File: src/rtl/bist_resp_ctrl.sv
// bist_resp_ctrl: scan BIST sequencer with 7-input MISR response compaction and golden compare.
// Define BIST_SIG_OBS_EN to expose the MISR contents on the signature port.
module bist_resp_ctrl #(
    parameter int         CHAIN_LEN  = 33,
    parameter int         PATTERNS   = 100,
    parameter logic [6:0] GOLDEN_SIG = 7'h00
) (
    input  logic       clk,
    input  logic       reset_n,
    input  logic       start,
    input  logic [6:0] scan_outs,
    output logic       scan_en,
    output logic       bist_en,
    output logic       tpg_reset,
    output logic       busy,
    output logic       done,
    output logic       pass
`ifdef BIST_SIG_OBS_EN
    ,
    output logic [6:0] signature
`endif
);
    localparam int SW = $clog2(CHAIN_LEN + 1);
    localparam logic [SW-1:0] SH_LAST = SW'(CHAIN_LEN - 1);
    localparam logic [15:0] PAT_N = 16'(PATTERNS);

    typedef enum logic [2:0] {IDLE, INIT, SHIFT, CAPTURE, COMPARE, DONE} state_t;

    state_t         state;
    logic [SW-1:0]  sh_cnt;
    logic [15:0]    pat_cnt;
    logic [6:0]     misr;

`ifdef BIST_SIG_OBS_EN
    assign signature = misr;
`endif

    // Outputs are registered alongside the state they belong to.
    always_ff @(posedge clk or negedge reset_n) begin
        if (!reset_n) begin
            state     <= IDLE;
            misr      <= '0;
            sh_cnt    <= '0;
            pat_cnt   <= '0;
            scan_en   <= 1'b0;
            bist_en   <= 1'b0;
            tpg_reset <= 1'b0;
            busy      <= 1'b0;
            done      <= 1'b0;
            pass      <= 1'b0;
        end else begin
            case (state)
                IDLE, DONE: if (start) begin
                    state     <= INIT;
                    misr      <= '0;
                    sh_cnt    <= '0;
                    pat_cnt   <= '0;
                    bist_en   <= 1'b1;
                    tpg_reset <= 1'b1;
                    busy      <= 1'b1;
                    done      <= 1'b0;
                    pass      <= 1'b0;
                end
                INIT: begin
                    state     <= SHIFT;
                    scan_en   <= 1'b1;
                    tpg_reset <= 1'b0;
                end
                SHIFT: begin
                    // The first phase only loads the chains, so its unload is not compacted.
                    if (pat_cnt != '0)
                        misr <= scan_outs ^ {misr[5:0], misr[6]};
                    if (sh_cnt == SH_LAST) begin
                        sh_cnt  <= '0;
                        scan_en <= 1'b0;
                        bist_en <= 1'b0;
                        state   <= (pat_cnt < PAT_N) ? CAPTURE : COMPARE;
                    end else begin
                        sh_cnt <= sh_cnt + 1'b1;
                    end
                end
                CAPTURE: begin
                    pat_cnt <= pat_cnt + 1'b1;
                    scan_en <= 1'b1;
                    bist_en <= 1'b1;
                    state   <= SHIFT;
                end
                COMPARE: begin
                    pass  <= (misr == GOLDEN_SIG);
                    busy  <= 1'b0;
                    done  <= 1'b1;
                    state <= DONE;
                end
                default: state <= IDLE;
            endcase
        end
    end
endmodule

File: config.mk
export PLATFORM = ihp-sg13g2
export DESIGN_NAME = bist_resp_ctrl
export DESIGN_NICKNAME = d
export VERILOG_FILES = /design/src/rtl/bist_resp_ctrl.sv
export SDC_FILE = /design/constraint.sdc
export NUM_CORES = 1
export LEC_CHECK = 0
export ABC_AREA = 1
export ABC_CLOCK_PERIOD_IN_PS = 1350
export BUFFER_PORTS_ARGS = -buffer_cell sg13g2_buf_2
export CORE_ASPECT_RATIO = 1.75
export CORE_UTILIZATION = 45
export CTS_BUF_LIST = sg13g2_buf_8
export CTS_CLUSTER_SIZE = 4
export DETAILED_ROUTE_END_ITERATION = 10
export PLACE_DENSITY = 0.67
export SLEW_MARGIN = 20
export SYNTH_ARGS = -nofsm -noshare
export SYNTH_HDL_FRONTEND = slang
export SYNTH_SLANG_ARGS = --single-unit
File: constraint.sdc
create_clock -name clk -period 1.35 [get_ports clk]
set_clock_uncertainty 0.15 [all_clocks]
set_input_delay 0.135 -clock clk [delete_from_list [all_inputs] [get_ports clk]]
set_output_delay 0.135 -clock clk [all_outputs]
set_load 0.01 [all_outputs]
==> run_results.csv <==
group,metric,value,unit
logic_synthesis,yosysTopAreaCell,"dfrbpq_1",
place,gp_congestion,0.461,
timing,max_freq,709,MHz
routing,post_drt_via_cell_ratio,5.69,
grt,track_usage,5.92,%
routing,vias,1788,
logic_synthesis,synth_top_area_share,53.0,%
critical_path,critical_path_peak_fanout,3,
place,place_area,3940,µm²
timing,fin_crit_sh,105,%
routing,wl_metal2,3700,µm
floorplanning,die-area,15500,µm²
routing,dr.pass1.iters,4,
floorplanning,die_width,102,µm
logic_synthesis,yosys_warnings,1,
grt,grt_max_degree,9,
outcome,outcome,"finished with violations",
clock_network,path_clk_slew,0.03,ns
timing,fin_ws,-0.0609,ns
timing,worst_pin_slew,0.227,ns
pwr,vdd_drop_max,13500,µV
floorplanning,rows,30,
routing,post_drt_wl_per_cell,19.2,µm
final_layout,fin_nets,319,
floorplanning,io_pins,16,
final_layout,fill_cells,429,
logic_synthesis,synth_area,3510,µm²
clock_network,cts_buffer_depth,2,
logic_synthesis,ys_seq_area_share,53.0,%
final_layout,final_area,4310,µm²
pwr,power.density,968,nW/µm²
floorplanning,nWellTaps,0,
timing,setup_violations,3,
grt,gr-total-overflow,0,
outcome,violations,"setup timing",
place,dpl.hpwl,4630,µm
logic_synthesis,synth_fp_nets,248,
routing,metal3_length,2090,µm
clock_network,h-tree-depth,3,
critical_path,r2r_end,"pat_cnt[15]",
floorplanning,core-area,7510,µm²
timing,max_slew_margin,91.0,%
timing,hold_viol,0,
critical_path,crit_required,1.25,ns
grt,antenna_found_initial,0,
logic_synthesis,syn-instance-count,238,
final_layout,layout-drive-gt1-share,16.2,%
grt,grt_first_pass_wirelength,9910,µm
critical_path,crit_type,"register to register",
critical_path,r2r_slack,-0.06,ns
pwr,fin_total_pwr,4.18,mW
place,place_ws,-0.0561,ns
final_layout,multi_input_area,1450,µm²
logic_synthesis,synthTopCellsByArea,"dfrbpq_1, o21ai_1, nand3_1",
final_layout,regArea,1860,µm²
routing,wl_metal4,227,µm
clock_network,clk_latency,0.17,ns
routing,drc,0,
grt,grt_pass1_vias,1707,
timing,rsz0062_at_grt,"yes",
routing,antenna_left,0,
pwr,power.leakage,219,nW
critical_path,worstRegToRegCells,8,
timing,drv_fanout,0,
critical_path,rr_startpoint,"pat_cnt[2]",
clock_network,clock-sinks,38,
place,io_buffers,15,
critical_path,crit_path_end_kind,"register",
logic_synthesis,synthDistinctLibCells,20,
critical_path,worstSetupStartpointType,"register",
min_path,hp-class,"primary input to async pin",
critical_path,cp_slowest_stage_delay,0.18,ns
clock_network,cts_tree,"done",
clock_network,cts.root.buffer_cell,"buf_8",
critical_path,path_cells,"nand3_1 > nor3_2 > nand4_1 > nor3_2 > nand4_1 > nor3_1 > nor2b_1 > nor2_1",
floorplanning,start_util,46.8,%
timing,fin_setup_tns,-0.140,ns
routing,drtIter0Drc,110,
final_layout,num_antenna_cells,0,
routing,wirelength,6020,µm
timing,drv_slew,0,
clock_network,cts_made_buffers,9,
floorplanning,die_h,152,µm
final_layout,final_util,57.4,%
critical_path,critPathArrivalTime,1.31,ns
run,max_cap_violations,0,
final_layout,syn2layout_area_growth,22.7,%
logic_synthesis,ys_seq_elements,38,
critical_path,cp_slowest_cell,"dfrbpq_1",
timing,min_period,1.41,ns
clock_network,holdBufCountCts,0,
logic_synthesis,syn_avg_cell_area,14.8,µm²
==> layout by cell type, fill, tap and decap left out, types with 5 or more instances in the layout <==
master and n:
a21oi_1 6, nand2_1 33, buf_1 38, xnor2_1 5, nand3_1 29, nor2_1 17
buf_8 10, nor2_2 5, dfrbpq_1 37, nor3_1 6, o21ai_1 31, buf_2 24
inv_1 44
==> sequential cells by signal (all words and copies together) (netlist names) <==
signal     count
done           1
pass           1
bist_en        1
tpg_reset      1
sh_cnt         6
misr           7
state          3
pat_cnt       16
busy           1
scan_en        1
==> routing by layer <==
metal   part of all wire (%)  GRT usage, %  vias to the layer above
Metal5                     0             0                        -
Metal4                   3.8             0                        0
Metal3                    35          7.09                       48
Metal2                    62          18.1                      775
Metal1                     -             -                      965
==> logic make-up (layout without fill, tap and decap cells) <==
group                     count (synthesis)  count (layout)  share of synthesized area [%]
xor gates and xnor gates                  6               6                           2.48
DFF                                      38              38                           53.0
AOI/OAI and AO/OA                        44              44                           11.8
buffers and inverters                    43             119                           6.92
and+or+nand+nor                         107             107                           25.8
==> layout make-up <==
| cell class | count | share of cell area, % |
|---|---|---|
| sequential | 38 | 43.2 |
| multi-input combinational | 157 | 33.6 |
| timing repair buffer | 64 | 12.3 |
| inverter | 39 | 5.01 |
| clock buffer | 9 | 4.92 |
| clock inverter | 7 | 0.884 |
==> stage by stage <==
stage	hold slack, ns	instances
floorplan	0.0820	238
global placement	0.130	290
detailed placement	0.137	290
CTS	0.00772	309
global route	0.00492	314
finish	0.0138	314
==> what timing repair did <==
item                                    in CTS  in global routing
pin swaps                                    1                  3
gates resized for setup                      0                 14
endpoints found under the setup margin       3                 29
setup buffers                                3                  6
==> where the power goes <==
group	switching, mW	internal, mW	total (mW)
combinational	0.697	0.520	1.22
sequential	0.137	2.01	2.15
clock	0.308	0.504	0.813
==> synth_stat cells (all sizes together) <==
library cell,n
inv,39
dfrbpq,38
nand2,35
o21ai,31
nand3,29
nor2,22
nor3,10
a21oi,7
xnor2,5
buf,4
nand2b,4
a21o,3
a22oi,3
nand4,3
nor2b,2
nor4,2
xor2,1
==> critical path, delay by kind of cell, from the launching register on <==
kind / cells / cell delay (ns)
flops: 1 / 0.18
simple gates: 8 / 0.96
==> worst max-delay path by stage <==
stage               start     endpoint  slack (ns)  depth (start not counted)
6_report       pat_cnt[2]  pat_cnt[15]       -0.06                          8
5_1_grt        pat_cnt[2]  pat_cnt[15]       -0.22                          8
4_1_cts        pat_cnt[2]  pat_cnt[15]       -0.06                          8
3_5_place_dp   pat_cnt[2]  pat_cnt[15]       -0.06                          8
3_3_place_gp   pat_cnt[2]  pat_cnt[15]        0.03                          8
2_1_floorplan  pat_cnt[2]  pat_cnt[15]       -0.04                          9
Power figures use the tool's default switching activity.
